<file path="src/rtl/countdown_timer_pkg.sv">
// Shared types for the countdown timer: FSM state encoding.
// Imported by countdown_timer and countdown_timer_flopr_en.
package countdown_timer_pkg;

    localparam int STATE_W = 2;

    typedef enum logic [STATE_W-1:0] {
        ST_IDLE  = 2'd0,
        ST_RUN   = 2'd1,
        ST_PAUSE = 2'd2
    } state_e;

endpackage

</file>
<file path="src/rtl/countdown_timer_flopr_en.sv">
// Enabled register with synchronous active-high clear.
// Ports: clk, i_sclr (clear), i_en (load enable), i_d (data), o_q (state).
module countdown_timer_flopr_en
    import countdown_timer_pkg::*;
#(
    parameter int WIDTH = 4
) (
    input  logic             clk,
    input  logic             i_sclr,
    input  logic             i_en,
    input  logic [WIDTH-1:0] i_d,
    output logic [WIDTH-1:0] o_q
);

    logic [WIDTH-1:0] q_q;
    logic [WIDTH-1:0] q_d;

    always_comb begin
        q_d = q_q;
        if (i_en) begin
            q_d = i_d;
        end
    end

    always_ff @(posedge clk) begin
        if (i_sclr) begin
            q_q <= '0;
        end else begin
            q_q <= q_d;
        end
    end

    assign o_q = q_q;

endmodule

</file>
<file path="src/rtl/countdown_timer.sv">
// Loadable one-shot down-counter with start/stop, counting on i_en ticks.
// Ports: clk, i_sclr, i_load/i_load_val, i_start, i_stop, i_en -> o_cnt,
// o_busy (RUN or PAUSE), o_done (one-cycle completion pulse).
// Option: COUNTDOWN_TIMER_AUTORELOAD_EN reloads the last loaded value on the
// terminal tick and keeps running, giving a periodic o_done strobe.
module countdown_timer
    import countdown_timer_pkg::*;
#(
    parameter int WIDTH = 4
) (
    input  logic             clk,
    input  logic             i_sclr,
    input  logic             i_load,
    input  logic [WIDTH-1:0] i_load_val,
    input  logic             i_start,
    input  logic             i_stop,
    input  logic             i_en,
    output logic [WIDTH-1:0] o_cnt,
    output logic             o_busy,
    output logic             o_done
);

    localparam logic [WIDTH-1:0] CNT_ONE = {{(WIDTH-1){1'b0}}, 1'b1};

    state_e           state_q;
    state_e           state_d;
    logic             busy_q;
    logic             busy_d;
    logic             done_q;
    logic             done_d;
    logic [WIDTH-1:0] cnt_q;
    logic [WIDTH-1:0] cnt_d;
    logic             cnt_en;
    logic             cnt_nz;
    logic             cnt_last;

`ifdef COUNTDOWN_TIMER_AUTORELOAD_EN
    logic [WIDTH-1:0] reload_q;
    logic [WIDTH-1:0] reload_d;

    always_comb begin
        reload_d = reload_q;
        if (i_load) begin
            reload_d = i_load_val;
        end
    end

    always_ff @(posedge clk) begin
        if (i_sclr) begin
            reload_q <= '0;
        end else begin
            reload_q <= reload_d;
        end
    end
`endif

    assign cnt_nz   = (cnt_q != '0);
    assign cnt_last = (cnt_q == CNT_ONE);

    // i_stop outranks i_start, so asserting both never arms or resumes.
    always_comb begin
        state_d = state_q;
        cnt_d   = cnt_q;
        cnt_en  = 1'b0;
        done_d  = 1'b0;
        if (i_load) begin
            cnt_d   = i_load_val;
            cnt_en  = 1'b1;
            state_d = ST_IDLE;
        end else begin
            unique case (state_q)
                ST_IDLE: begin
                    if (!i_stop && i_start && cnt_nz) begin
                        state_d = ST_RUN;
                    end
                end
                ST_RUN: begin
                    if (i_stop) begin
                        state_d = ST_PAUSE;
                    end else if (i_en && cnt_last) begin
                        cnt_en = 1'b1;
                        done_d = 1'b1;
`ifdef COUNTDOWN_TIMER_AUTORELOAD_EN
                        if (reload_q != '0) begin
                            cnt_d = reload_q;
                        end else begin
                            cnt_d   = '0;
                            state_d = ST_IDLE;
                        end
`else
                        cnt_d   = '0;
                        state_d = ST_IDLE;
`endif
                    end else if (i_en && cnt_nz) begin
                        cnt_en = 1'b1;
                        cnt_d  = cnt_q - CNT_ONE;
                    end
                end
                ST_PAUSE: begin
                    if (!i_stop && i_start) begin
                        state_d = ST_RUN;
                    end
                end
                default: begin
                    state_d = ST_IDLE;
                end
            endcase
        end
    end

    // Busy is registered from the next state so it falls with o_done.
    assign busy_d = (state_d != ST_IDLE);

    always_ff @(posedge clk) begin
        if (i_sclr) begin
            state_q <= ST_IDLE;
            busy_q  <= 1'b0;
            done_q  <= 1'b0;
        end else begin
            state_q <= state_d;
            busy_q  <= busy_d;
            done_q  <= done_d;
        end
    end

    countdown_timer_flopr_en #(
        .WIDTH (WIDTH)
    ) u_cnt (
        .clk    (clk),
        .i_sclr (i_sclr),
        .i_en   (cnt_en),
        .i_d    (cnt_d),
        .o_q    (cnt_q)
    );

    assign o_cnt  = cnt_q;
    assign o_busy = busy_q;
    assign o_done = done_q;

endmodule

</file>
<file path="config.mk">
export PLATFORM = ihp-sg13g2
export DESIGN_NAME = countdown_timer
export DESIGN_NICKNAME = d
export VERILOG_FILES = /design/src/rtl/countdown_timer_pkg.sv /design/src/rtl/countdown_timer_flopr_en.sv /design/src/rtl/countdown_timer.sv
export SDC_FILE = /design/constraint.sdc
export NUM_CORES = 1
export LEC_CHECK = 0
export ABC_CLOCK_PERIOD_IN_PS = 2200
export BUFFER_PORTS_ARGS = -buffer_cell sg13g2_buf_2
export CAP_MARGIN = 0
export CORE_AREA = 18 18 81 84
export CTS_BUF_LIST = sg13g2_buf_8 sg13g2_buf_16
export CTS_CLUSTER_DIAMETER = 120
export DETAILED_ROUTE_END_ITERATION = 10
export DIE_AREA = 0 0 99 102
export GPL_TIMING_DRIVEN = 0
export SETUP_SLACK_MARGIN = 0.5
export SLEW_MARGIN = 20
export SYNTH_ARGS = -nofsm -noshare
export SYNTH_HDL_FRONTEND = slang
export SYNTH_SLANG_ARGS = --single-unit
export TNS_END_PERCENT = 5
</file>
<file path="constraint.sdc">
create_clock -name clk -period 2.2 [get_ports clk]
set_input_delay 0.44 -clock clk [delete_from_list [all_inputs] [get_ports clk]]
set_output_delay 0.44 -clock clk [all_outputs]
set_load 0.01 [all_outputs]
</file>
==> metrics.txt, run 1 <==
# TYPE chip_impl_metric gauge
chip_impl_info{name="outcome",value="finished, final reports clean"} 1
chip_impl_metric{name="final.setup.worst_slack",unit="ps"} 1130
chip_impl_metric{name="total_of_flip_flops_plus_latches_after_synthesis",unit=""} 8
chip_impl_metric{name="final_max_slew_viol_count",unit=""} 0
chip_impl_metric{name="power_per_cell_area",unit="nW/um2"} 361
chip_impl_metric{name="hold_buffers",unit=""} 0
chip_impl_metric{name="final_util",unit=""} 0.262
chip_impl_metric{name="maximum_number_of_pins_on_one_net_before_global_route_repair",unit=""} 9
chip_impl_metric{name="timing.setup.tns",unit="ps"} 0
chip_impl_info{name="chain_of_cells_forming_the_critical_path",value="buf_2, nand2b_1, or3_1, a221oi_1, nor3_1"} 1
chip_impl_metric{name="drv.max_cap_violation_count",unit=""} 0
chip_impl_metric{name="post_synth_instance_area",unit="um2"} 793
chip_impl_info{name="cts_tree",value="built"} 1
chip_impl_metric{name="dr.first_iter.drc_count",unit=""} 39
chip_impl_info{name="ctsRootBufferMaster",value="sg13g2_buf_8"} 1
chip_impl_metric{name="number_of_nets_with_antenna_violations_after_routing",unit=""} 0
chip_impl_metric{name="crit_path_max_fanout",unit=""} 4
chip_impl_metric{name="cts-buffers-inserted",unit=""} 3
chip_impl_metric{name="unique_masters_post_synth",unit=""} 19
chip_impl_metric{name="drt-pass1-iter-count",unit=""} 4
chip_impl_metric{name="post_synth_xor_area_fraction",unit=""} 0
chip_impl_metric{name="place.port_buffers",unit=""} 14
chip_impl_metric{name="worst-endpoint-arrival",unit="ps"} 1070
chip_impl_metric{name="worstMarginPinSlew",unit="ps"} 136
chip_impl_metric{name="synth_largest_type_area_fraction",unit=""} 0.494
chip_impl_metric{name="postSynthAreaPerCell",unit="um2"} 15.9
chip_impl_metric{name="power.static_leakage",unit="nW"} 187
chip_impl_info{name="yosys_most_used_dff",value="sg13g2_dfrbpq_1"} 1
chip_impl_metric{name="die_area",unit="um2"} 10100
chip_impl_info{name="highest_delay_cell_along_the_critical_path",value="sg13g2_or3_1"} 1
chip_impl_metric{name="finish.net_count",unit=""} 87
chip_impl_metric{name="achievable-frequency",unit="MHz"} 938
chip_impl_info{name="main_combinational_cell_family_by_area_after_synthesis",value="simple AND/OR/NAND/NOR gates"} 1
chip_impl_metric{name="final-hold-violation-count",unit=""} 0
chip_impl_info{name="path_delay_family",value="simple AND/OR/NAND/NOR gates"} 1
chip_impl_metric{name="ys_seq_area_frac",unit=""} 0.494
chip_impl_metric{name="flip_flop_and_latch_area",unit="um2"} 392
chip_impl_metric{name="routed_wirelength",unit="um"} 1520
chip_impl_metric{name="clock_tree.htree_level_count",unit=""} 1
chip_impl_metric{name="initial_util",unit=""} 0.198
chip_impl_metric{name="fp.coreArea",unit="um2"} 4010
chip_impl_metric{name="post_route_hold_slack",unit="ps"} 337
chip_impl_metric{name="setup-violations-final",unit=""} 0
chip_impl_metric{name="dp_cells",unit=""} 72
chip_impl_metric{name="final_design_area_no_fill",unit="um2"} 1050
chip_impl_metric{name="post_synth_mux_area_share",unit=""} 0
chip_impl_info{name="synth_largest_area_cell",value="sg13g2_dfrbpq_1"} 1
chip_impl_metric{name="ios",unit=""} 16
chip_impl_metric{name="grt_pass1_wl",unit="um"} 2370
chip_impl_metric{name="synthToLayoutAreaGrowth",unit="%"} 32.3
chip_impl_metric{name="ir_worst_vdd",unit="V"} 0.00132
chip_impl_metric{name="critical-path-max-stage-delay",unit="ps"} 200
chip_impl_metric{name="post_layout_power",unit="mW"} 0.378
chip_impl_metric{name="globalRouteTotalUtil",unit=""} 0.0234
chip_impl_metric{name="final_cells",unit=""} 75
chip_impl_metric{name="detail_route.vias_per_cell",unit=""} 5.35
chip_impl_metric{name="worst-endpoint-required",unit="ps"} 2200
chip_impl_metric{name="fillerInstances",unit=""} 288
chip_impl_metric{name="min_period",unit="ps"} 1070
chip_impl_metric{name="post_cts_setup_buffer_count",unit=""} 0
chip_impl_info{name="hp-class",value="reg2reg"} 1
chip_impl_metric{name="clk_path_buf_depth",unit=""} 2
chip_impl_metric{name="remaining_drc_errors",unit=""} 0
chip_impl_metric{name="post-place-ws",unit="ps"} 1010
chip_impl_metric{name="drv_fanout",unit=""} 0
chip_impl_info{name="setup.worst_path.class",value="in2reg"} 1
chip_impl_info{name="nature_of_the_critical_path_endpoint",value="flop"} 1
chip_impl_metric{name="dp.final_hpwl",unit="um"} 1240
chip_impl_info{name="rsz0062_at_grt",value="false"} 1
chip_impl_metric{name="grt_antenna_before_repair",unit=""} 0
chip_impl_metric{name="max_slew_margin",unit=""} 0.946
chip_impl_metric{name="synth.yosys.warnings",unit=""} 1
chip_impl_metric{name="globalRouteOverflowTotal",unit=""} 0
chip_impl_metric{name="area_used_by_multi_input_combinational_logic",unit="um2"} 368
chip_impl_metric{name="synth-compound-area-share",unit=""} 0.162
chip_impl_metric{name="grt_pass1_vias",unit=""} 410
chip_impl_metric{name="diodes",unit=""} 0
chip_impl_metric{name="post_cts_clock_slew_at_the_launch_and_capture_registers_of_the_worst_setup_and_hold_paths",unit="ps"} 20
chip_impl_info{name="critical_path.startpoint_type",value="input port"} 1
chip_impl_metric{name="routed_wire_length_per_instance",unit="um"} 20.3
chip_impl_metric{name="well_tap_cells",unit=""} 0
chip_impl_metric{name="gp_congestion",unit=""} 0.478
chip_impl_metric{name="final.period_utilization",unit=""} 0.484
chip_impl_metric{name="worstSkewPairLatency",unit="ps"} 120
chip_impl_metric{name="fp.dieH",unit="um"} 102
chip_impl_metric{name="postPlaceCellArea",unit="um2"} 978
chip_impl_metric{name="route.vias.total",unit=""} 401
chip_impl_metric{name="synth_simple_gate_area_share",unit=""} 0.302
chip_impl_metric{name="critical_path_buf_inv_count",unit=""} 1
chip_impl_metric{name="cts-resized-gates",unit=""} 0
chip_impl_metric{name="placementRows",unit=""} 17
chip_impl_metric{name="finClkSkew",unit="ps"} 0.709
chip_impl_info{name="synthTopCellsByArea",value="sg13g2_dfrbpq_1 (49%), sg13g2_nor2b_1 (5.7%), sg13g2_a221oi_1 (5.5%)"} 1
chip_impl_metric{name="die-width",unit="um"} 99
chip_impl_metric{name="numClockSinks",unit=""} 8
chip_impl_metric{name="layout-drive-gt1-share",unit=""} 0.280
chip_impl_metric{name="netlist_instances",unit=""} 50
==> power by group <==
group          switching, mW  internal [mW]
logic                 0.0152         0.0157
clock network         0.0387          0.100
registers            0.00424          0.204
total                 0.0581          0.320
==> cells in the mapped netlist (2+ instances only) <==
master,count
sg13g2_or3_1,2
sg13g2_or2_1,2
sg13g2_o21ai_1,4
sg13g2_a21oi_1,3
sg13g2_nand2b_1,3
sg13g2_nand2_1,2
sg13g2_dfrbpq_1,8
sg13g2_nor2b_1,5
sg13g2_a221oi_1,3
sg13g2_inv_1,3
sg13g2_nor2_1,3
sg13g2_a22oi_1,2
sg13g2_nor3_1,4
==> final timing paths <==
path	from	endpoint	slack, ps	cells after the start
worst max-delay path	i_stop	u_cnt.o_q[1]$_SDFFE_PP0P_	1130	5
worst min-delay path	state_q[0]$_SDFF_PP0_	o_done$_SDFF_PP0_	340	2
worst max register to register	state_q[1]$_SDFF_PP0_	u_cnt.o_q[1]$_SDFFE_PP0P_	1310	4
worst min register to register	state_q[0]$_SDFF_PP0_	o_done$_SDFF_PP0_	340	2
==> kinds of logic after synthesis <==
| kind of cell | Yosys count |
|---|---|
| other | 1 |
| buffers and inverters | 4 |
| AO/OA/AOI/OAI | 12 |
| AND/OR/NAND/NOR | 25 |
| flip-flops | 8 |
==> worst min-delay path: stages (launching register included) <==
cell             delay, ps
sg13g2_dfrbpq_1        200
sg13g2_nand2b_2         60
sg13g2_nor4_1           50
==> placed cells by master, fill, tap and decap left out, drive strengths merged <==
| cell | netlist | layout |
|---|---|---|
| a21oi | 3 | 3 |
| a221oi | 3 | 3 |
| a22oi | 2 | 2 |
| buf | 1 | 19 |
| dfrbpq | 8 | 8 |
| inv | 3 | 3 |
| nand2 | 2 | 2 |
| nand2b | 4 | 4 |
| nor2 | 3 | 3 |
| nor2b | 5 | 5 |
| nor3 | 4 | 4 |
| nor4 | 1 | 1 |
| o21ai | 4 | 4 |
| or2 | 3 | 3 |
| or3 | 3 | 3 |
| tiehi | 1 | 8 |
==> registers in the layout (all words and copies together) (netlist names) <==
signal	cells
o_busy	1
o_done	1
state_q	2
u_cnt.o_q	4
==> per-layer routing <==
layer   track usage  up-vias  wire length [um]
Metal1            -      229                 -
Metal2       0.0465      172               672
Metal3       0.0465        0               847
Metal4            0        0                 0
Metal5            0        -                 0
==> area by class of cell <==
type / count / area share
Sequential cell: 8 / 0.374
Multi-Input combinational cell: 37 / 0.351
Tie cell: 8 / 0.0554
Buffer: 1 / 0.00865
Inverter: 3 / 0.0156
Timing Repair Buffer: 15 / 0.128
Clock buffer: 3 / 0.0675
(Power assumes the default switching activity.)
==> run 2: changes to the inputs <==
- ABC_CLOCK_PERIOD_IN_PS: 2200 -> 1000
- clock period: 2.2 -> 1 ns (I/O delays scaled with it)
==> metrics.txt, run 2 (synthesis results as in run 1) <==
# TYPE chip_impl_metric gauge
chip_impl_metric{name="globalRouteTotalUtil",unit=""} 0.0262
chip_impl_metric{name="routed_wire_length_per_instance",unit="um"} 21.0
chip_impl_metric{name="grt_antenna_before_repair",unit=""} 0
chip_impl_metric{name="synthToLayoutAreaGrowth",unit="%"} 35.7
chip_impl_metric{name="worst-endpoint-arrival",unit="ps"} 820
chip_impl_metric{name="die-width",unit="um"} 99
chip_impl_metric{name="grt_pass1_vias",unit=""} 398
chip_impl_metric{name="min_period",unit="ps"} 841
chip_impl_metric{name="detail_route.vias_per_cell",unit=""} 5.14
chip_impl_metric{name="well_tap_cells",unit=""} 0
chip_impl_info{name="layout.cells.most_common_list",value="sg13g2_buf_2 (15), sg13g2_tiehi (8), sg13g2_nor2b_1 (5), sg13g2_dfrbpq_1 (5)"} 1
chip_impl_metric{name="globalRouteOverflowTotal",unit=""} 0
chip_impl_metric{name="diodes",unit=""} 0
chip_impl_metric{name="worstMarginPinSlew",unit="ps"} 139
chip_impl_metric{name="worstSkewPairLatency",unit="ps"} 120
chip_impl_metric{name="metal2_usage",unit=""} 0.0639
chip_impl_metric{name="power.static_leakage",unit="nW"} 187
chip_impl_metric{name="post_route_hold_slack",unit="ps"} 228
chip_impl_metric{name="hold_buffers",unit=""} 0
chip_impl_metric{name="drt-pass1-iter-count",unit=""} 4
chip_impl_metric{name="drv_fanout",unit=""} 0
chip_impl_metric{name="final-hold-violation-count",unit=""} 0
chip_impl_info{name="cts_tree",value="built"} 1
chip_impl_metric{name="dr.first_iter.drc_count",unit=""} 35
chip_impl_metric{name="post_layout_power",unit="mW"} 0.833
chip_impl_metric{name="number_of_nets_with_antenna_violations_after_routing",unit=""} 0
chip_impl_metric{name="drv.max_cap_violation_count",unit=""} 0
chip_impl_metric{name="numClockSinks",unit=""} 8
chip_impl_info{name="most_common_cell_after_layout_fill_and_taps_aside",value="sg13g2_buf_2"} 1
chip_impl_metric{name="final_util",unit=""} 0.268
chip_impl_metric{name="fp.coreArea",unit="um2"} 4010
chip_impl_metric{name="initial_util",unit=""} 0.198
chip_impl_metric{name="grt_util_metal4",unit=""} 0
chip_impl_metric{name="layout-drive-gt1-share",unit=""} 0.308
chip_impl_info{name="ctsRootBufferMaster",value="sg13g2_buf_8"} 1
chip_impl_metric{name="flip_flop_and_latch_area",unit="um2"} 397
chip_impl_metric{name="final.period_utilization",unit=""} 0.841
chip_impl_info{name="global_route.peak_usage_layer",value="Metal2"} 1
chip_impl_metric{name="place.port_buffers",unit=""} 14
chip_impl_metric{name="post_cts_clock_slew_at_the_launch_and_capture_registers_of_the_worst_setup_and_hold_paths",unit="ps"} 20
chip_impl_metric{name="fillerInstances",unit=""} 286
chip_impl_metric{name="placementRows",unit=""} 17
chip_impl_info{name="hp-class",value="in2reg"} 1
chip_impl_metric{name="maximum_number_of_pins_on_one_net_before_global_route_repair",unit=""} 9
chip_impl_metric{name="post-place-ws",unit="ps"} 44.1
chip_impl_info{name="critical_path.startpoint_type",value="input port"} 1
chip_impl_metric{name="achievable-frequency",unit="MHz"} 1190
chip_impl_metric{name="timing.setup.tns",unit="ps"} 0
chip_impl_metric{name="largest_reg_flops",unit=""} 4
chip_impl_metric{name="gp_congestion",unit=""} 0.485
chip_impl_metric{name="remaining_drc_errors",unit=""} 0
chip_impl_metric{name="area_used_by_multi_input_combinational_logic",unit="um2"} 368
chip_impl_metric{name="ir_worst_vdd",unit="V"} 0.00486
chip_impl_metric{name="crit_path_max_fanout",unit=""} 4
chip_impl_metric{name="worst-endpoint-required",unit="ps"} 980
chip_impl_metric{name="metal3_usage",unit=""} 0.0427
chip_impl_metric{name="final_max_slew_viol_count",unit=""} 0
chip_impl_info{name="nature_of_the_critical_path_endpoint",value="flop"} 1
chip_impl_metric{name="grt_pass1_wl",unit="um"} 2620
chip_impl_metric{name="power_per_cell_area",unit="nW/um2"} 774
chip_impl_metric{name="clk_path_buf_depth",unit=""} 2
chip_impl_info{name="setup.worst_path.class",value="in2reg"} 1
chip_impl_metric{name="routed_wirelength",unit="um"} 1640
chip_impl_metric{name="finClkSkew",unit="ps"} 0.963
chip_impl_metric{name="dp.final_hpwl",unit="um"} 1310
chip_impl_metric{name="ios",unit=""} 16
chip_impl_info{name="outcome",value="finished, final reports clean"} 1
chip_impl_metric{name="die_area",unit="um2"} 10100
chip_impl_info{name="rsz0062_at_grt",value="true"} 1
chip_impl_metric{name="max_slew_margin",unit=""} 0.944
chip_impl_metric{name="fp.dieH",unit="um"} 102
chip_impl_metric{name="clock_tree.htree_level_count",unit=""} 1
chip_impl_metric{name="cts-buffers-inserted",unit=""} 3
chip_impl_metric{name="route.vias.total",unit=""} 401
chip_impl_metric{name="setup-violations-final",unit=""} 0
chip_impl_metric{name="final.setup.worst_slack",unit="ps"} 159
chip_impl_metric{name="finish.net_count",unit=""} 90
-- run 2: cell count changes in the layout (fill, tap and decap cells not counted) --
| cell | delta |
|---|---|
| sg13g2_buf_1 | +3 |
| sg13g2_dfrbpq_1 | -3 |
| sg13g2_dfrbpq_2 | +3 |
-- run 2: final timing paths --
path / from / to / slack, ps / depth (start not counted)
max: i_stop / u_cnt.o_q[0]$_SDFFE_PP0P_ / 160 / 5
max reg2reg: state_q[1]$_SDFF_PP0_ / u_cnt.o_q[0]$_SDFFE_PP0P_ / 170 / 4
min reg2reg: u_cnt.o_q[2]$_SDFFE_PP0P_ / u_cnt.o_q[2]$_SDFFE_PP0P_ / 360 / 2
min: i_load / state_q[1]$_SDFF_PP0_ / 230 / 2
-- run 2: metrics by stage --
stage	cells	instance area (um2)
finish	78	1080
global placement	71	971
CTS	78	1070
global route	78	1080
floorplan	57	844
detailed placement	72	978
-- run 2: cell type report --
cell class | count | area share
plain buffers | 1 | 0.00843
tie cells | 8 | 0.0540
flip-flops and latches | 8 | 0.369
clock buffers | 3 | 0.0658
repair buffers | 18 | 0.145
inverters | 3 | 0.0152
multi-input cells | 37 | 0.342
-- run 2: routing by layer --
metal   wire (um)  vias up
Metal5          0        -
Metal1          -      232
Metal4         21        0
Metal2        800      165
Metal3        815        4
-- run 2: critical path, cell delays in order --
cell,delay [ps]
sg13g2_buf_2,70
sg13g2_nand2b_1,120
sg13g2_or3_1,210
sg13g2_nand2b_1,100
sg13g2_a221oi_1,130
-- run 2: timing repair --
action	in CTS	in global routing
pin swaps	4	0
resized for setup	2	1
setup endpoints to repair	14	14
setup buffers	3	0
-- run 2: where the power goes --
group	switching [mW]	total (mW)	internal [mW]
combinational	0.0349	0.0701	0.0351
sequential	0.00931	0.460	0.451
clock	0.0828	0.303	0.220
total	0.127	0.833	0.706
